This design was run with a modified .lib file in place of the original IHP SG13G2 PDK's. Gate delays, capacitances and power were changed (see the excerpt below), so these are not the results of the original IHP SG13G2. The PDK's .lef, .gds and wire RC files are unchanged.

### src/rtl/fetch_ctrl_pkg.sv
// fetch_ctrl_pkg
// Shared definitions for the fetch/control front end of the 9-bit core:
//   - ALU command codes driven on ALUOp
//   - instruction group codes (mach_code[8:7]) and R-type sub-ops (mach_code[6:4])
//   - the 16-entry branch-target table (entry k holds 4*k)
//   - ctrl_t, the bundle of decoder outputs, and its default value
package fetch_ctrl_pkg;

    // ALU commands
    localparam logic [3:0] ALU_ADD = 4'b0000;
    localparam logic [3:0] ALU_SUB = 4'b0001;
    localparam logic [3:0] ALU_AND = 4'b0010;
    localparam logic [3:0] ALU_XOR = 4'b0011;
    localparam logic [3:0] ALU_LSL = 4'b0100;
    localparam logic [3:0] ALU_LSR = 4'b0101;

    // Instruction groups, mach_code[8:7]
    localparam logic [1:0] GRP_R    = 2'b00;
    localparam logic [1:0] GRP_MOVI = 2'b01;
    localparam logic [1:0] GRP_LB   = 2'b10;
    localparam logic [1:0] GRP_SB   = 2'b11;

    // R-type sub-ops, mach_code[6:4]
    localparam logic [2:0] SUB_ADD  = 3'b000;
    localparam logic [2:0] SUB_SUB  = 3'b001;
    localparam logic [2:0] SUB_AND  = 3'b010;
    localparam logic [2:0] SUB_XOR  = 3'b011;
    localparam logic [2:0] SUB_LSL  = 3'b100;
    localparam logic [2:0] SUB_LSR  = 3'b101;
    localparam logic [2:0] SUB_ADDI = 3'b110;
    localparam logic [2:0] SUB_BR   = 3'b111;

    // Branch-target table: entry k = 4*k (12 bits, resized to the PC width by the user)
    localparam logic [11:0] LUT_TARGETS [16] = '{
        12'd0,  12'd4,  12'd8,  12'd12,
        12'd16, 12'd20, 12'd24, 12'd28,
        12'd32, 12'd36, 12'd40, 12'd44,
        12'd48, 12'd52, 12'd56, 12'd60
    };

    // Decoder output bundle
    typedef struct packed {
        logic [1:0] inst_type;   // bit1 = I-type register fields, bit0 = immediate write data
        logic       branch_inst;
        logic       mem_read;
        logic       mem_write;
        logic       alu_src;     // 1 = register B, 0 = immediate
        logic       reg_write;
        logic       mem_to_reg;
        logic [3:0] alu_op;
    } ctrl_t;

    localparam ctrl_t CTRL_DEFAULT = '{
        inst_type:   2'b00,
        branch_inst: 1'b0,
        mem_read:    1'b0,
        mem_write:   1'b0,
        alu_src:     1'b1,
        reg_write:   1'b0,
        mem_to_reg:  1'b0,
        alu_op:      ALU_ADD
    };

endpackage

### src/rtl/fetch_ctrl_decode.sv
// fetch_ctrl_decode
// Purely combinational main decoder. Zero latency, no clock or reset, so its
// outputs are valid at all times including while the PC is held in reset.
// Ports:
//   op_bits  in  5        mach_code[8:4]: group in [4:3], R-type sub-op in [2:0]
//   ctrl     out ctrl_t   decoded datapath controls
module fetch_ctrl_decode
    import fetch_ctrl_pkg::*;
(
    input  logic [4:0] op_bits,
    output ctrl_t      ctrl
);

    logic [1:0] grp;
    logic [2:0] sub_op;

    assign grp    = op_bits[4:3];
    assign sub_op = op_bits[2:0];

    always_comb begin
        ctrl = CTRL_DEFAULT;
        case (grp)
            GRP_MOVI: begin
                ctrl.inst_type = 2'b11;
                ctrl.reg_write = 1'b1;
            end
            GRP_LB: begin
                ctrl.inst_type  = 2'b10;
                ctrl.mem_read   = 1'b1;
                ctrl.mem_to_reg = 1'b1;
                ctrl.reg_write  = 1'b1;
                ctrl.alu_src    = 1'b0;
                ctrl.alu_op     = ALU_ADD;
            end
            GRP_SB: begin
                ctrl.inst_type = 2'b10;
                ctrl.mem_write = 1'b1;
                ctrl.alu_src   = 1'b0;
                ctrl.alu_op    = ALU_ADD;
            end
            default: begin
                // R-type: everything except BR writes the register file
                ctrl.inst_type = 2'b00;
                ctrl.reg_write = 1'b1;
                case (sub_op)
                    SUB_ADD:  ctrl.alu_op = ALU_ADD;
                    SUB_SUB:  ctrl.alu_op = ALU_SUB;
                    SUB_AND:  ctrl.alu_op = ALU_AND;
                    SUB_XOR:  ctrl.alu_op = ALU_XOR;
                    SUB_LSL:  ctrl.alu_op = ALU_LSL;
                    SUB_LSR:  ctrl.alu_op = ALU_LSR;
                    SUB_ADDI: begin
                        ctrl.alu_op  = ALU_ADD;
                        ctrl.alu_src = 1'b0;
                    end
                    default: begin
                        // BR compares via subtract; no register write
                        ctrl.alu_op      = ALU_SUB;
                        ctrl.branch_inst = 1'b1;
                        ctrl.reg_write   = 1'b0;
                    end
                endcase
            end
        endcase
    end

endmodule

### src/rtl/fetch_ctrl_unit.sv
// fetch_ctrl_unit
// Front end of the 9-bit single-cycle core: program counter, 16-entry
// branch-target table and the main decoder (fetch_ctrl_decode).
// Optional macro REL_JUMP_EN: when defined, a taken BR with mach_code[3] = 1
// jumps PC-relative by sign-extended mach_code[2:0]; otherwise (and always
// when undefined) a taken branch loads the table target.
// Ports:
//   clk          in   1   rising-edge clock
//   reset        in   1   asynchronous active-low reset (PC -> 0)
//   mach_code    in   9   current instruction from ROM
//   branch_cond  in   1   registered "one" flag from the ALU
//   prog_ctr     out  D   current PC
//   target       out  D   table target for mach_code[3:0]
//   InstType     out  2   bit1 = I-type register fields, bit0 = immediate data
//   BranchInst   out  1   branch instruction
//   MemRead      out  1   load
//   MemWrite     out  1   store
//   ALUSrc       out  1   1 = register B, 0 = immediate
//   RegWrite     out  1   register-file write enable
//   MemtoReg     out  1   memory data / rt write-address select
//   ALUOp        out  A   ALU command
//   done         out  1   prog_ctr == DONE_PC; PC freezes there
module fetch_ctrl_unit
    import fetch_ctrl_pkg::*;
#(
    parameter int D       = 12,
    parameter int A       = 4,
    parameter int DONE_PC = 50
) (
    input  logic         clk,
    input  logic         reset,
    input  logic [8:0]   mach_code,
    input  logic         branch_cond,
    output logic [D-1:0] prog_ctr,
    output logic [D-1:0] target,
    output logic [1:0]   InstType,
    output logic         BranchInst,
    output logic         MemRead,
    output logic         MemWrite,
    output logic         ALUSrc,
    output logic         RegWrite,
    output logic         MemtoReg,
    output logic [A-1:0] ALUOp,
    output logic         done
);

    ctrl_t        ctrl;
    logic [D-1:0] prog_ctr_q;
    logic [D-1:0] prog_ctr_d;

    fetch_ctrl_decode u_decode (
        .op_bits (mach_code[8:4]),
        .ctrl    (ctrl)
    );

    assign InstType   = ctrl.inst_type;
    assign BranchInst = ctrl.branch_inst;
    assign MemRead    = ctrl.mem_read;
    assign MemWrite   = ctrl.mem_write;
    assign ALUSrc     = ctrl.alu_src;
    assign RegWrite   = ctrl.reg_write;
    assign MemtoReg   = ctrl.mem_to_reg;
    assign ALUOp      = A'(ctrl.alu_op);

    assign target   = D'(LUT_TARGETS[mach_code[3:0]]);
    assign prog_ctr = prog_ctr_q;
    assign done     = (prog_ctr_q == D'(DONE_PC));

`ifdef REL_JUMP_EN
    logic [D-1:0] rel_offset;
    assign rel_offset = {{(D-3){mach_code[2]}}, mach_code[2:0]};
`endif

    // Halt beats branch beats increment. Increment wraps naturally at 2^D.
    always_comb begin
        prog_ctr_d = prog_ctr_q + D'(1);
        if (done) begin
            prog_ctr_d = prog_ctr_q;
        end else if (ctrl.branch_inst && branch_cond) begin
`ifdef REL_JUMP_EN
            if (mach_code[3]) begin
                prog_ctr_d = prog_ctr_q + rel_offset;
            end else begin
                prog_ctr_d = target;
            end
`else
            prog_ctr_d = target;
`endif
        end
    end

    always_ff @(posedge clk or negedge reset) begin
        if (!reset) begin
            prog_ctr_q <= '0;
        end else begin
            prog_ctr_q <= prog_ctr_d;
        end
    end

endmodule

### config.mk
export PLATFORM = ihp-sg13g2
export DESIGN_NAME = fetch_ctrl_unit
export DESIGN_NICKNAME = d
export VERILOG_FILES = /design/src/rtl/fetch_ctrl_pkg.sv /design/src/rtl/fetch_ctrl_decode.sv /design/src/rtl/fetch_ctrl_unit.sv
export SDC_FILE = /design/constraint.sdc
export NUM_CORES = 1
export LEC_CHECK = 0
export BUFFER_PORTS_ARGS = -buffer_cell sg13g2_buf_2
export CORE_MARGIN = 18
export CORE_UTILIZATION = 30
export DETAILED_ROUTE_END_ITERATION = 16
export LIB_FILES = /design/modified/sg13g2_stdcell_typ_1p20V_25C.lib
export PLACE_DENSITY_LB_ADDON = 0.05
export REMOVE_ABC_BUFFERS = 1
export SLEW_MARGIN = 30
export SYNTH_ARGS = -nofsm -noshare
export SYNTH_HDL_FRONTEND = slang
export SYNTH_HIERARCHICAL = 1
export SYNTH_SLANG_ARGS = --single-unit
### constraint.sdc
create_clock -name clk -period 1.6 [get_ports clk]
set_clock_uncertainty 0.05 [all_clocks]
set_input_delay 0.16 -clock clk [delete_from_list [all_inputs] [get_ports clk]]
set_output_delay 0.16 -clock clk [all_outputs]
set_load 0.01 [all_outputs]
### ihp-sg13g2_excerpts/config.mk
# From ihp-sg13g2/config.mk (excerpt)
# A value set with ?= is a default, which the design's own settings replace.
export DONT_USE_CELLS += \
sg13g2_lgcp_1 \
sg13g2_sighold \
sg13g2_slgcp_1 \
sg13g2_dfrbp_2
export IO_PLACER_V ?= Metal2
export IO_PLACER_H ?= Metal3
export CORE_MARGIN ?= 17.5
export PLACE_DENSITY ?= 0.65
export MIN_ROUTING_LAYER    ?= Metal2
export MAX_ROUTING_LAYER    ?= Metal5
### ihp-sg13g2_excerpts/tech.lef
# From ihp-sg13g2/lef/sg13g2_tech.lef (excerpt)
LAYER Metal1
  TYPE ROUTING ;
  DIRECTION HORIZONTAL ;
  PITCH 0.42 ;
  WIDTH 0.16 ;
END Metal1
LAYER Metal2
  TYPE ROUTING ;
  DIRECTION VERTICAL ;
  PITCH 0.48 ;
  WIDTH 0.20 ;
END Metal2
LAYER Metal3
  TYPE ROUTING ;
  DIRECTION HORIZONTAL ;
  PITCH 0.42 ;
  WIDTH 0.20 ;
END Metal3
LAYER Metal4
  TYPE ROUTING ;
  DIRECTION VERTICAL ;
  PITCH 0.48 ;
  WIDTH 0.20 ;
END Metal4
LAYER Metal5
  TYPE ROUTING ;
  DIRECTION HORIZONTAL ;
  PITCH 0.42 ;
  WIDTH 0.20 ;
END Metal5
# From ihp-sg13g2/lef/sg13g2_stdcell.lef (excerpt)
SITE CoreSite
  CLASS CORE ;
  SIZE 0.48 BY 3.78 ;
END CoreSite
### ihp-sg13g2_excerpts/setRC.tcl
# From ihp-sg13g2/setRC.tcl (excerpt)
# kohm/um and pF/um, for estimates until the routed wires are extracted.
set_layer_rc -layer Metal2 -resistance 2.53519E-03 -capacitance 1.69121E-04
set_layer_rc -layer Metal3 -resistance 1.54329E-03 -capacitance 1.82832E-04
set_layer_rc -layer Metal4 -resistance 6.31424E-04 -capacitance 1.66454E-04
set_layer_rc -layer Metal5 -resistance 6.84051E-04 -capacitance 8.57431E-05
set_wire_rc -signal -resistance 2.07259E-03 -capacitance 1.73072E-04
set_wire_rc -clock -resistance 2.48603E-03 -capacitance 1.44812E-04
### ihp-sg13g2_excerpts/modified/cells.lib
/* Modified .lib (not the original IHP SG13G2 values) */
/* An excerpt, not the whole library; the values are the modified ones that the flow read. It holds,
   for a selection of cell families, the type with the most instances after synthesis of the first
   run. Some cells of the worst setup path after synthesis of the first run are included. Some of
   that path's arcs have their delay table, with only the index points near the path's slews and
   loads. Further tables are examples, with their first few index points only. Other cells,
   attributes and tables are omitted. */
/* /design/modified/sg13g2_stdcell_typ_1p20V_25C.lib (modified) */
library (sg13g2_stdcell_typ_1p20V_25C) {
  delay_model : table_lookup;
  capacitive_load_unit (1,pf);
  leakage_power_unit : "1pW";
  time_unit : "1ns";
  voltage_unit : "1V";
  nom_voltage : 1.2;
  power_lut_template (POWER_7x7ds1) {
    variable_1 : input_transition_time;
    variable_2 : total_output_net_capacitance;
  }
  lu_table_template (TIMING_DELAY_7x7ds1) {
    variable_1 : input_net_transition;
    variable_2 : total_output_net_capacitance;
  }
  power_lut_template (passive_POWER_7x1ds1) {
    variable_1 : input_transition_time;
  }
  cell (sg13g2_a21oi_1) {
    area : 9.072;
    cell_leakage_power : 92.7264;
    pin (Y) {
      direction : "output";
      function : "!((A1*A2)+B1)";
      timing () {
        related_pin : "A2";
        timing_sense : negative_unate;
        timing_type : combinational;
        cell_rise (TIMING_DELAY_7x7ds1) {
          index_1 ("0.0186, 0.0966");
          index_2 ("0.001, 0.0234, 0.039");
          values ( \
            "0.036264, 0.123058, 0.182687", \
            "0.0548622, 0.14496, 0.204682" \
          );
        }
      }
    }
    pin (A1) {
      direction : "input";
      capacitance : 0.00337559;
      rise_capacitance : 0.00334423;
      fall_capacitance : 0.00340695;
    }
    pin (A2) {
      direction : "input";
      capacitance : 0.00341543;
      rise_capacitance : 0.00346732;
      fall_capacitance : 0.00336354;
    }
    pin (B1) {
      direction : "input";
      capacitance : 0.00322368;
      rise_capacitance : 0.00330266;
      fall_capacitance : 0.00314472;
    }
  }
  cell (sg13g2_and2_1) {
    area : 9.072;
    cell_leakage_power : 133.482;
    pin (X) {
      direction : "output";
      function : "(A*B)";
    }
    pin (A) {
      direction : "input";
      capacitance : 0.0022883;
      rise_capacitance : 0.00228993;
      fall_capacitance : 0.00228667;
    }
    pin (B) {
      direction : "input";
      capacitance : 0.00228251;
      rise_capacitance : 0.00233055;
      fall_capacitance : 0.00223447;
    }
  }
  cell (sg13g2_and4_1) {
    area : 14.5152;
    pin (X) {
      direction : "output";
      function : "(A*B*C*D)";
      timing () {
        related_pin : "D";
        timing_sense : positive_unate;
        timing_type : combinational;
        cell_rise (TIMING_DELAY_7x7ds1) {
          index_1 ("0.0186, 0.0966");
          index_2 ("0.001, 0.0234, 0.039");
          values ( \
            "0.0949749, 0.15131, 0.182269", \
            "0.113981, 0.170577, 0.201449" \
          );
        }
      }
    }
    pin (A) {
      direction : "input";
      capacitance : 0.00213279;
      rise_capacitance : 0.00212076;
      fall_capacitance : 0.00214483;
    }
    pin (B) {
      direction : "input";
      capacitance : 0.00224621;
      rise_capacitance : 0.00227723;
      fall_capacitance : 0.00221518;
    }
    pin (C) {
      direction : "input";
      capacitance : 0.00224207;
      rise_capacitance : 0.00228147;
      fall_capacitance : 0.00220267;
    }
    pin (D) {
      direction : "input";
      capacitance : 0.00224924;
      rise_capacitance : 0.00229713;
      fall_capacitance : 0.00220133;
    }
  }
  cell (sg13g2_buf_1) {
    area : 7.2576;
    cell_leakage_power : 91.5631;
    pin (X) {
      direction : "output";
      function : "A";
      internal_power () {
        related_pin : "A";
        rise_power (POWER_7x7ds1) {
          index_1 ("0.0186, 0.0966, 0.174");
          index_2 ("0.001, 0.0234, 0.039");
          values ( \
            "0.00405724, 0.00434834, 0.00434086", \
            "0.00386457, 0.00410317, 0.0041577", \
            "0.00389154, 0.00406657, 0.00407269" \
          );
        }
      }
    }
    pin (A) {
      direction : "input";
      capacitance : 0.00224076;
      rise_capacitance : 0.0022698;
      fall_capacitance : 0.00221171;
    }
  }
  cell (sg13g2_buf_4) {
    area : 14.5152;
    pin (X) {
      direction : "output";
      function : "A";
      timing () {
        related_pin : "A";
        timing_sense : positive_unate;
        timing_type : combinational;
        cell_rise (TIMING_DELAY_7x7ds1) {
          index_1 ("0.0186, 0.0966");
          index_2 ("0.001, 0.0936, 0.156");
          values ( \
            "0.0375572, 0.0776302, 0.100962", \
            "0.0596579, 0.100358, 0.123568" \
          );
        }
      }
    }
    pin (A) {
      direction : "input";
      capacitance : 0.00366513;
      rise_capacitance : 0.00382061;
      fall_capacitance : 0.00350966;
    }
  }
  cell (sg13g2_dfrbpq_1) {
    area : 48.9888;
    cell_leakage_power : 699.407;
    pin (Q) {
      direction : "output";
      function : "IQ";
      timing () {
        related_pin : "CLK";
        timing_sense : non_unate;
        timing_type : rising_edge;
        cell_rise (TIMING_DELAY_7x7ds1) {
          index_1 ("0.0186, 0.0966, 0.174");
          index_2 ("0.001, 0.0234, 0.039");
          values ( \
            "0.131302, 0.186107, 0.222492", \
            "0.162862, 0.21815, 0.254633", \
            "0.184424, 0.23961, 0.276084" \
          );
        }
      }
    }
    pin (CLK) {
      direction : "input";
      capacitance : 0.00307434;
      rise_capacitance : 0.00329598;
      fall_capacitance : 0.00281577;
      internal_power () {
        rise_power (passive_POWER_7x1ds1) {
          index_1 ("0.0186, 0.0966");
          values ( \
            "0.00651761, 0.00628969" \
          );
        }
      }
    }
    pin (D) {
      direction : "input";
      capacitance : 0.00157578;
      rise_capacitance : 0.00156458;
      fall_capacitance : 0.00158699;
    }
    pin (RESET_B) {
      direction : "input";
      capacitance : 0.00564619;
      rise_capacitance : 0.00565721;
      fall_capacitance : 0.005637;
    }
    ff (IQ,IQN) {
      clear : "RESET_B'";
      clocked_on : "CLK";
      next_state : "D";
    }
  }
  cell (sg13g2_inv_1) {
    area : 5.4432;
    cell_leakage_power : 48.5125;
    pin (Y) {
      direction : "output";
      function : "!(A)";
      timing () {
        related_pin : "A";
        timing_sense : negative_unate;
        timing_type : combinational;
        cell_rise (TIMING_DELAY_7x7ds1) {
          index_1 ("0.0186, 0.0966, 0.174");
          index_2 ("0.001, 0.0234, 0.039");
          values ( \
            "0.0168631, 0.0696155, 0.105072", \
            "0.0326634, 0.104451, 0.14132", \
            "0.0405566, 0.132045, 0.173214" \
          );
        }
      }
    }
    pin (A) {
      direction : "input";
      capacitance : 0.00338359;
      rise_capacitance : 0.00344466;
      fall_capacitance : 0.00332254;
    }
  }
  cell (sg13g2_nand2_1) {
    area : 7.2576;
    cell_leakage_power : 77.9958;
    pin (Y) {
      direction : "output";
      function : "!(A*B)";
    }
    pin (A) {
      direction : "input";
      capacitance : 0.00256848;
      rise_capacitance : 0.0026056;
      fall_capacitance : 0.00253136;
    }
    pin (B) {
      direction : "input";
      capacitance : 0.00265053;
      rise_capacitance : 0.00275547;
      fall_capacitance : 0.00254558;
    }
  }
  cell (sg13g2_nand4_1) {
    area : 10.8864;
    pin (Y) {
      direction : "output";
      function : "!(A*B*C*D)";
      timing () {
        related_pin : "C";
        timing_sense : negative_unate;
        timing_type : combinational;
        cell_fall (TIMING_DELAY_7x7ds1) {
          index_1 ("0.0186, 0.0966");
          index_2 ("0.001, 0.0234");
          values ( \
            "0.0522652, 0.169695", \
            "0.0691944, 0.189487" \
          );
        }
      }
    }
    pin (A) {
      direction : "input";
      capacitance : 0.00255522;
      rise_capacitance : 0.0025832;
      fall_capacitance : 0.00252723;
    }
    pin (B) {
      direction : "input";
      capacitance : 0.0026792;
      rise_capacitance : 0.00276521;
      fall_capacitance : 0.00259318;
    }
    pin (C) {
      direction : "input";
      capacitance : 0.00269587;
      rise_capacitance : 0.00279319;
      fall_capacitance : 0.00259855;
    }
    pin (D) {
      direction : "input";
      capacitance : 0.00266941;
      rise_capacitance : 0.00277793;
      fall_capacitance : 0.0025609;
    }
  }
  cell (sg13g2_nor2_1) {
    area : 7.2576;
    cell_leakage_power : 69.6557;
    pin (Y) {
      direction : "output";
      function : "!(A+B)";
      timing () {
        related_pin : "A";
        timing_sense : negative_unate;
        timing_type : combinational;
        cell_rise (TIMING_DELAY_7x7ds1) {
          index_1 ("0.0186, 0.0966, 0.174");
          index_2 ("0.001, 0.0234");
          values ( \
            "0.0255882, 0.105479", \
            "0.0400225, 0.124464", \
            "0.0478655, 0.14103" \
          );
        }
      }
      internal_power () {
        related_pin : "B";
        rise_power (POWER_7x7ds1) {
          index_1 ("0.0186, 0.0966");
          index_2 ("0.001, 0.0234");
          values ( \
            "0.00163174, 0.00193694", \
            "0.00157081, 0.00175191" \
          );
        }
      }
    }
    pin (A) {
      direction : "input";
      capacitance : 0.00304068;
      rise_capacitance : 0.00301218;
      fall_capacitance : 0.00306918;
    }
    pin (B) {
      direction : "input";
      capacitance : 0.00291906;
      rise_capacitance : 0.00299277;
      fall_capacitance : 0.00284534;
    }
  }
  cell (sg13g2_o21ai_1) {
    area : 9.072;
    cell_leakage_power : 100.046;
    pin (Y) {
      direction : "output";
      function : "!((A1+A2)*B1)";
      timing () {
        related_pin : "A1";
        timing_sense : negative_unate;
        timing_type : combinational;
        cell_rise (TIMING_DELAY_7x7ds1) {
          index_1 ("0.0186, 0.0966");
          index_2 ("0.001, 0.0234, 0.039");
          values ( \
            "0.0534732, 0.178902, 0.264787", \
            "0.0762786, 0.204826, 0.290938" \
          );
        }
      }
    }
    pin (A1) {
      direction : "input";
      capacitance : 0.00421444;
      rise_capacitance : 0.00433023;
      fall_capacitance : 0.00409865;
    }
    pin (A2) {
      direction : "input";
      capacitance : 0.00417575;
      rise_capacitance : 0.00440942;
      fall_capacitance : 0.00394207;
    }
    pin (B1) {
      direction : "input";
      capacitance : 0.00401204;
      rise_capacitance : 0.00412453;
      fall_capacitance : 0.00389955;
    }
  }
  cell (sg13g2_or3_1) {
    area : 12.7008;
    cell_leakage_power : 126.8;
    pin (X) {
      direction : "output";
      function : "(A+B+C)";
      timing () {
        related_pin : "C";
        timing_sense : positive_unate;
        timing_type : combinational;
        cell_fall (TIMING_DELAY_7x7ds1) {
          index_1 ("0.0186, 0.0966, 0.174");
          index_2 ("0.001, 0.0234");
          values ( \
            "0.0856064, 0.142394", \
            "0.107392, 0.164674", \
            "0.124917, 0.183193" \
          );
        }
      }
    }
    pin (A) {
      direction : "input";
      capacitance : 0.00303525;
      rise_capacitance : 0.00304763;
      fall_capacitance : 0.00302288;
    }
    pin (B) {
      direction : "input";
      capacitance : 0.00295733;
      rise_capacitance : 0.00300032;
      fall_capacitance : 0.00291433;
    }
    pin (C) {
      direction : "input";
      capacitance : 0.0028116;
      rise_capacitance : 0.00292429;
      fall_capacitance : 0.00269893;
    }
  }
  cell (sg13g2_tielo) {
    area : 7.2576;
    cell_leakage_power : 44.543;
    pin (L_LO) {
      direction : "output";
      function : "0";
    }
  }
  cell (sg13g2_xor2_1) {
    area : 14.5152;
    cell_leakage_power : 223.629;
    pin (X) {
      direction : "output";
      function : "(A^B)";
      timing () {
        related_pin : "A";
        timing_sense : non_unate;
        timing_type : combinational;
        cell_rise (TIMING_DELAY_7x7ds1) {
          index_1 ("0.0186, 0.0966");
          index_2 ("0.001, 0.0234, 0.039");
          values ( \
            "0.0416956, 0.135374, 0.199533", \
            "0.0620111, 0.158875, 0.223243" \
          );
        }
      }
    }
    pin (A) {
      direction : "input";
      capacitance : 0.00557291;
      rise_capacitance : 0.00563924;
      fall_capacitance : 0.00550657;
    }
    pin (B) {
      direction : "input";
      capacitance : 0.00498154;
      rise_capacitance : 0.00506027;
      fall_capacitance : 0.00490282;
    }
  }
}
# results with the modified .lib
### Use of the excerpt's cells after synthesis of the first run

Cells by type
* buf_1: number 16, total area 116.1 µm²
* dfrbpq_1: number 12, total area 587.9 µm²
* nor2_1: number 10, total area 72.6 µm²
* a21oi_1: number 8, total area 72.6 µm²
* and2_1: number 6, total area 54.4 µm²
* xor2_1: number 5, total area 72.6 µm²
* inv_1: number 5, total area 27.2 µm²
* o21ai_1: number 4, total area 36.3 µm²
* nand2_1: number 4, total area 29.0 µm²
* nand4_1: number 2, total area 21.8 µm²
* tielo: number 2, total area 14.5 µm²
* and4_1: number 1, total area 14.5 µm²
* buf_4: number 1, total area 14.5 µm²
* or3_1: number 1, total area 12.7 µm²
* other types (9): number 20, total area 228.6 µm²
* all cells: number 97, total area 1375.3 µm²

### Worst setup path after synthesis of the first run, arc by arc

OpenSTA, ideal clock, no wires.

* kind: register -> register
* launch clock arrival: 0.0000 ns

Arcs
* dfrbpq_1: timing arc CLK -> Q, edges rise -> rise, input transition 0.0000 ns, load capacitance 0.0262 pF, arc delay 0.1850 ns, arrival at the output 0.1850 ns
* and4_1: timing arc D -> X, edges rise -> rise, input transition 0.0961 ns, load capacitance 0.0038 pF, arc delay 0.1210 ns, arrival at the output 0.3060 ns
* buf_4: timing arc A -> X, edges rise -> rise, input transition 0.0292 ns, load capacitance 0.0219 pF, arc delay 0.0496 ns, arrival at the output 0.3556 ns
* nand4_1: timing arc C -> Y, edges rise -> fall, input transition 0.0209 ns, load capacitance 0.0116 pF, arc delay 0.1081 ns, arrival at the output 0.4638 ns
* or3_1: timing arc C -> X, edges fall -> fall, input transition 0.1099 ns, load capacitance 0.0034 pF, arc delay 0.1165 ns, arrival at the output 0.5802 ns
* a21oi_1: timing arc A2 -> Y, edges fall -> rise, input transition 0.0276 ns, load capacitance 0.0016 pF, arc delay 0.0406 ns, arrival at the output 0.6208 ns

* data arrival time: 0.6208 ns
* data required time: 1.4498 ns
* slack: 0.8290 ns

# results with the modified .lib
==> results of run 1 <==
==> cells in the mapped netlist (2+ instances only) <==
library cell   n  area [µm²]
a21oi_1        8        72.6
and2_1         6        54.4
and3_1         2        25.4
buf_1         16         116
dfrbpq_1      12         588
inv_1          5        27.2
nand2_1        4        29.0
nand3_1        3        27.2
nand4_1        2        21.8
nor2_1        10        72.6
nor2b_1        2        18.1
nor3_1         3        27.2
nor4_1         3        32.7
o21ai_1        4        36.3
tielo          2        14.5
xnor2_1        4        58.1
xor2_1         5        72.6
==> per-stage QoR <==
| step | power, mW | setup WS, ps |
|---|---|---|
| floorplan | 0.608 | 789 |
| global placement | 0.783 | 681 |
| detailed placement | 0.774 | 656 |
| CTS | 0.870 | 545 |
| global route | 0.936 | 436 |
| finish | 0.849 | 571 |
==> per-layer routing <==
layer | vias to the layer above | global-route usage | part of all wire
Metal5 | - | 0 | 0
Metal4 | 0 | 0 | 0
Metal3 | 0 | 0.0659 | 0.45
Metal2 | 284 | 0.105 | 0.55
Metal1 | 376 | - | -
==> logic make-up after synthesis <==
family,count (synthesis),share of synthesized area
compound gates,13,0.0884
xor+xnor,9,0.0950
buf+inv,22,0.115
flops,12,0.427
other cells,2,0.0106
simple gates,39,0.264
==> area by class of cell <==
class                           instances  area share
Timing Repair Buffer                   41       0.218
Inverter                                5      0.0161
Clock buffer                            3      0.0161
Multi-Input combinational cell         61       0.364
Tie cell                                9      0.0386
Sequential cell                        12       0.348
==> power by group <==
part / switching [mW] / internal [mW]
clock network: 0.0620 / 0.0269
registers: 0.100 / 0.356
logic: 0.174 / 0.129
==> cells in the final DEF (no fill, tap or decap) <==
master / instances
and3_1: 2
nand4_1: 2
a21o_1: 1
xor2_1: 5
a21oi_1: 8
and2_1: 6
and4_2: 1
xnor2_1: 4
and4_1: 1
o21ai_1: 4
buf_1: 2
tielo: 9
inv_1: 5
nor2b_1: 2
nor2_1: 10
nor3_1: 3
nand2_1: 4
nor2_2: 1
nand3_1: 3
buf_2: 42
or3_1: 1
nor4_1: 3
dfrbpq_1: 12
==> worst paths after layout <==
check | from | endpoint | depth (start not counted)
worst min register to register | prog_ctr[11]$_DFFE_PN0N_ | prog_ctr[11]$_DFFE_PN0N_ | 2
worst max-delay path | prog_ctr[1]$_DFFE_PN0N_ | done | 5
max in group asynchronous | reset | prog_ctr[8]$_DFFE_PN0N_ | 2
worst min-delay path | mach_code[1] | prog_ctr[3]$_DFFE_PN0N_ | 3
worst max register to register | prog_ctr[1]$_DFFE_PN0N_ | prog_ctr[2]$_DFFE_PN0N_ | 5
min in group asynchronous | reset | prog_ctr[0]$_DFFE_PN0N_ | 1
==> critical path, cell delays in order, from the launching register on <==
cell and delay (ps):
dfrbpq_1 190, inv_1 40, nor4_1 60, nand4_1 260
inv_1 120, buf_2 60
==> out/metrics.cfg, run 1 <==
[status]
run_status = finished, final reports clean

[global_route]
antenna_found_initial = 0
grtUsageTotal = 0.0415
first_global_vias = 726
overflow = 0
grt_pass1_wl_mm = 4.73
grt_max_degree = 9

[placed_design]
place_congestion = 0.566
io_buffers = 39
hpwl_mm = 2.60
post-place-cells = 128
postPlaceCellArea_mm2 = 0.00166

[synthesis]
ys_ff_latch = 12
syn_area_mm2 = 0.00138
ys_types = 23
yosys_warnings = 4
syn_area_per_cell_um2 = 14.2
synthFlopType = dfrbpq_1
yosysSeqAreaShare = 0.427
synth_cells = 97

[sta]
slew_violations = 0
relSlewSlack = 0.879
rsz0062_at_grt = false
fin_hold_ws_ps = 137
period_minus_slack_ps = 1030
fmax_mhz = 972
finalSetupViolCount = 0
min_period_over_period = 0.643
tightest_slew_ps = 302
drv_fanout = 0
hold_violations = 0
tns_ps = 0

[drt]
routed-wl-metal4_um = 0
vias = 660
vias_per_cell = 5.04
antenna_left = 0
wl_per_cell_um = 23.2
drt_first_pass_iters = 2
finalWirelength_mm = 3.04
route.detailed.drc = 0
metal2_length_mm = 1.66
wl_metal3_mm = 1.38
first_iter_violations = 41

[die]
die-area_mm2 = 0.0108
start_util = 0.318
die_h_um = 104
core_mm2 = 0.00432
fp.dieW_um = 104
io_pins = 49
row_count = 17
num_tap_cells = 0

[clocking]
cts.htree.levels = 1
clk_transition_reported_paths_ps = 40
numCtsBuffers = 3
cts_hold_buf = 0
cts_setup_buffers = 0
ctsLongestPathBuffers = 2
cts_tree = done
clk_latency_ps = 90
cts-resized-gates = 0
cts.sinks = 12
clockRootBuffer = buf_2

[power_and_ir_drop]
p_leak_nw = 137
power_per_cell_area_mw_per_mm2 = 502
vdd_drop_max_mv = 1.78

[worst_setup_path]
endpoint_kind = output port
start_kind = flop
ff2ff_setup_slack_ps = 750
critPathKind = flop to output port
cp.arrival_ps = 820
critPathMaxFanout = 8
cp.required_ps = 1390

[flow_run]
cap_violations = 0

[cells_and_area]
fin_nets = 145
finish.utilization = 0.392
fin_area_mm2 = 0.00169
syn_to_final_growth_pct = 23.0
fillCellCount = 285
instances_no_fill = 131
drive_above_1_share = 0.336
regArea_um2 = 588
multiInputGateArea_um2 = 615
antenna_cells = 0
largest_reg_flops = 12

[min_path]
min_path_type = input pin to flop

No activity file was read; power rests on OpenSTA's default activity.
==> run 2: changes to the inputs <==
Clock period 1.6 ns to 1 ns, I/O delays scaled along.
# results with the modified .lib
==> run 2 against run 1 <==
Against the previous run: sequential cell count did not move; via count up 5.3%; clock power grew 57%; die area is the same; sequential share of layout area is 0.15 points lower; sequential power rose by 62%; worst hold slack lost 64 ps; critical endpoint is now prog_ctr[11]$_DFFE_PN0N_.
==> out/metrics.cfg, run 2 (synthesis results as in run 1) <==
[die]
die-area_mm2 = 0.0108
start_util = 0.318
num_tap_cells = 0
fp.dieW_um = 104
row_count = 17
io_pins = 49
die_h_um = 104
core_mm2 = 0.00432

[worst_setup_path]
cp.arrival_ps = 780
ff2ff_setup_slack_ps = 160
crit_path_max_incr_delay_ps = 210
cp.required_ps = 940
path_cells = and4_1 > nand4_1 > or3_1 > a21oi_1
reg2regPathDepth = 4
slowest_stage = dfrbpq_1
endpoint_kind = flop
critPathMaxFanout = 7
critPathKind = flop to flop
start_kind = flop

[drt]
drt_first_pass_iters = 4
vias = 695
route.detailed.drc = 0
wl_per_cell_um = 23.9
vias_per_cell = 5.27
finalWirelength_mm = 3.15
antenna_left = 0
first_iter_violations = 44

[clocking]
clockRootBuffer = buf_2
cts_setup_buffers = 0
cts_hold_buf = 0
numCtsBuffers = 3
ctsLongestPathBuffers = 2
cts.htree.levels = 1
cts.sinks = 12
clk_transition_reported_paths_ps = 40
cts-resized-gates = 0
clk_latency_ps = 90
cts_tree = done

[cells_and_area]
finish.utilization = 0.393
antenna_cells = 0
syn_to_final_growth_pct = 23.5
drive_above_1_share = 0.333
instances_no_fill = 132
most-common-layout-cells = buf_2 (42), dfrbpq_1 (12), nor2_1 (10)
layout_commonest_cell = buf_2
largest_reg_flops = 12
fin_nets = 146

[global_route]
antenna_found_initial = 0
grt_pass1_wl_mm = 4.80
overflow = 0
grtUsageTotal = 0.0420
first_global_vias = 755
grt_max_degree = 8

[sta]
rsz0062_at_grt = false
tightest_slew_ps = 121
min_period_over_period = 0.843
period_minus_slack_ps = 843
slew_violations = 0
hold_violations = 0
setup_ws_ps = 157
drv_fanout = 0
finalSetupViolCount = 0
relSlewSlack = 0.952
tns_ps = 0
fmax_mhz = 1190

[power_and_ir_drop]
p_leak_nw = 135
vdd_drop_max_mv = 3.96
power_mw = 1.36
power_per_cell_area_mw_per_mm2 = 803

[placed_design]
post-place-cells = 129
io_buffers = 39
place_ws_ps = 173
place_congestion = 0.566
hpwl_mm = 2.63

[flow_run]
cap_violations = 0

[min_path]
holdPathStages = 3
min_path_type = input pin to flop

[status]
run_status = finished, final reports clean

## run 2: cell count changes in the layout (fill, tap and decap cells not counted)
cell	before	now
buf_1	2	3
## run 2: worst paths after layout
| path | start | endpoint |
|---|---|---|
| worst min-delay path | mach_code[0] | prog_ctr[2]$_DFFE_PN0N_ |
| worst max-delay path | prog_ctr[0]$_DFFE_PN0N_ | prog_ctr[11]$_DFFE_PN0N_ |
| min in group asynchronous | reset | prog_ctr[2]$_DFFE_PN0N_ |
| worst min register to register | prog_ctr[11]$_DFFE_PN0N_ | prog_ctr[11]$_DFFE_PN0N_ |
| worst max register to register | prog_ctr[0]$_DFFE_PN0N_ | prog_ctr[11]$_DFFE_PN0N_ |
| max in group asynchronous | reset | prog_ctr[8]$_DFFE_PN0N_ |
## run 2: layout make-up
cell class,count,area [µm²]
Inverter,5,27.2
Sequential cell,12,588
Fill cell,293,2620
Multi-Input combinational cell,61,615
Tie cell,9,65.3
Clock buffer,3,27.2
Timing Repair Buffer,42,376
## run 2: power by group
group	total (mW)	switching, mW	internal (mW)
clock network	0.140	0.0966	0.0429
registers	0.737	0.168	0.569
logic	0.487	0.280	0.207
## run 2: per-stage QoR
stage | area [µm²] | hold slack (ps)
6_report | 1700 | 73.3
5_1_grt | 1700 | 74.4
4_1_cts | 1700 | 71.8
3_5_place_dp | 1670 | 167
3_3_place_gp | 1670 | 165
2_1_floorplan | 1300 | 125
## run 2: worst max-delay path: cells and delay by family (launching register included)
kind	cells	cell delay [ps]
and+or+nand+nor	3	430
DFF	1	210
AOI/OAI and AO/OA	1	50
## run 2: routing by layer
metal | part of all wire | routed length (µm) | GRT usage
Metal5 | 0 | 0 | 0
Metal4 | 0.0013 | 4 | 0
Metal3 | 0.48 | 1520 | 0.0723
Metal2 | 0.52 | 1630 | 0.0988
==> run 3: changes to the inputs <==
Settings changed: ABC_AREA set to 1.
Clock period 1 ns to 0.8 ns, I/O delays scaled along.
# results with the modified .lib
==> run 3 against run 2 <==
Against the previous run: maximum frequency is 22% higher; setup slack got worse by 50 ps; critical endpoint is now prog_ctr[10]$_DFFE_PN0N_; wire length up 18%.
==> out/metrics.cfg, run 3 <==
[status]
run_status = finished, final reports clean

[die]
row_count = 18
die_h_um = 107
num_tap_cells = 0
start_util = 0.315
io_pins = 49
fp.dieW_um = 107
die-area_mm2 = 0.0114
core_mm2 = 0.00477

[placed_design]
place_congestion = 0.554
hpwl_mm = 3.21
io_buffers = 39
post-place-cells = 162
place_ws_ps = 48.5

[worst_setup_path]
path_cells = nand2_2 > inv_1 > nand2_1 > nor3_1 > nor2b_1 > nor2b_1 > nor2b_1
critPathKind = flop to flop
cp_common_cell = nor2b_1
r2r_start = prog_ctr[4]$_DFFE_PN0N_
ff2ff_setup_slack_ps = 110
cp.required_ps = 750
cp.arrival_ps = 640
worstReg2RegEnd = prog_ctr[10]$_DFFE_PN0N_
crit_path_max_incr_delay_ps = 180
reg2regPathDepth = 7
critPathMaxFanout = 4
endpoint_kind = flop
path_buf_inv = 1
start_kind = flop
slowest_stage = dfrbpq_1
path_delay_family = simple AND/OR/NAND/NOR gates

[synthesis]
ys_ff_latch = 12
ys_types = 21
synth_cells = 125
yosys-top-cells-area = dfrbpq_1 (39%), nand2_1 (9.2%), nor2_1 (9.2%)
ys_top_cells_by_count = nand2_1 (19), nor2_1 (19), inv_1 (17)
synth_top_area_share = 0.392
syn_area_per_cell_um2 = 12.0
yosysSeqAreaShare = 0.392
syn_area_mm2 = 0.00150
synthFlopType = dfrbpq_1
yosys_warnings = 4
synth_top_cell_by_area = dfrbpq_1

[drt]
wl_per_cell_um = 22.5
finalWirelength_mm = 3.71
route.detailed.drc = 0
vias = 820
first_iter_violations = 56
antenna_left = 0
vias_per_cell = 4.97
drt_first_pass_iters = 4

[power_and_ir_drop]
power_per_cell_area_mw_per_mm2 = 940
vdd_drop_max_mv = 9.61
p_leak_nw = 148

[global_route]
grtUsageTotal = 0.0478
overflow = 0
grt_max_degree = 8
grt_pass1_wl_mm = 5.73
antenna_found_initial = 0
first_global_vias = 891

[sta]
tightest_slew_ps = 117
finalSetupViolCount = 0
tns_ps = 0
fin_hold_ws_ps = 50.5
slew_violations = 0
min_period_over_period = 0.867
hold_violations = 0
rsz0062_at_grt = false
fmax_mhz = 1440
relSlewSlack = 0.953
period_minus_slack_ps = 693
drv_fanout = 0
setup_ws_ps = 107

[min_path]
holdPathEnd = prog_ctr[4]$_DFFE_PN0N_
min_from = mach_code[2]
min_path_type = input pin to flop
holdPathStages = 3

[cells_and_area]
instances_no_fill = 165
syn_to_final_growth_pct = 25.6
antenna_cells = 0
fin_nets = 179
largest_reg_flops = 12
most-common-layout-cells = buf_2 (39), nor2_1 (19), nand2_1 (19)
layout_commonest_cell = buf_2
finish.utilization = 0.395
drive_above_1_share = 0.309

[clocking]
clk_transition_reported_paths_ps = 30
clk_latency_ps = 90
numCtsBuffers = 3
clockRootBuffer = buf_4
cts_setup_buffers = 0
cts_hold_buf = 0
cts.htree.levels = 1
cts.sinks = 12
ctsLongestPathBuffers = 2
cts_tree = done

[flow_run]
cap_violations = 0

run 3: worst max path at each step:
stage                                       start                        to  slack (ps)  depth (start not counted)
final                     prog_ctr[4]$_DFFE_PN0N_  prog_ctr[10]$_DFFE_PN0N_         110                          7
after global routing      prog_ctr[4]$_DFFE_PN0N_  prog_ctr[11]$_DFFE_PN0N_          20                          8
after CTS                 prog_ctr[1]$_DFFE_PN0N_  prog_ctr[11]$_DFFE_PN0N_          70                          8
after detailed placement             mach_code[8]  prog_ctr[11]$_DFFE_PN0N_          50                         10
after global placement               mach_code[8]  prog_ctr[11]$_DFFE_PN0N_          70                         10
after floorplan           prog_ctr[0]$_DFFE_PN0N_  prog_ctr[11]$_DFFE_PN0N_         160                          6
run 3: logic make-up (layout without fill, tap and decap cells):
group           Yosys count  after routing  synth area share
other cells               2              9           0.00967
xor+xnor                  2              2            0.0193
buf+inv                  32             65             0.134
simple gates             70             70             0.398
flops                    12             12             0.392
compound gates            7              7            0.0472
run 3: report_power, final:
group	internal [mW]	switching [mW]	total, mW
combinational	0.251	0.438	0.689
clock	0.0987	0.147	0.246
sequential	0.664	0.173	0.837
total	1.01	0.759	1.77
run 3: per-layer routing:
metal	track usage	part of all wire	wire [µm]	vias up
Metal1	-	-	-	455
Metal2	0.117	0.53	1950	354
Metal3	0.0785	0.47	1730	11
Metal4	0	0.0086	32	0
Metal5	0	0	0	-
run 3: per-stage QoR:
step | area, µm² | total power, mW
final | 1890 | 1.77
after global routing | 1890 | 1.97
after CTS | 1880 | 1.80
after detailed placement | 1840 | 1.54
after global placement | 1840 | 1.56
after floorplan | 1450 | 1.21
run 3: area by class of cell:
type,instances,area [µm²]
timing repair buffer,44,390
clock buffer,3,43.5
sequential,12,590
fill,325,2880
multi-input combinational,79,697
tie,9,65.3
inverter,18,99.8
run 3: tightest hold or removal path, delay by kind of cell:
kind | cells | cell delay, ps
buffers and inverters | 2 | 50
AOI/OAI and AO/OA | 1 | 30
run 3: repair_timing:
item | 4_1_cts | 5_1_grt
hold endpoints to repair | 0 | 0
resized for setup | 0 | 1
setup endpoints to repair | 0 | 3
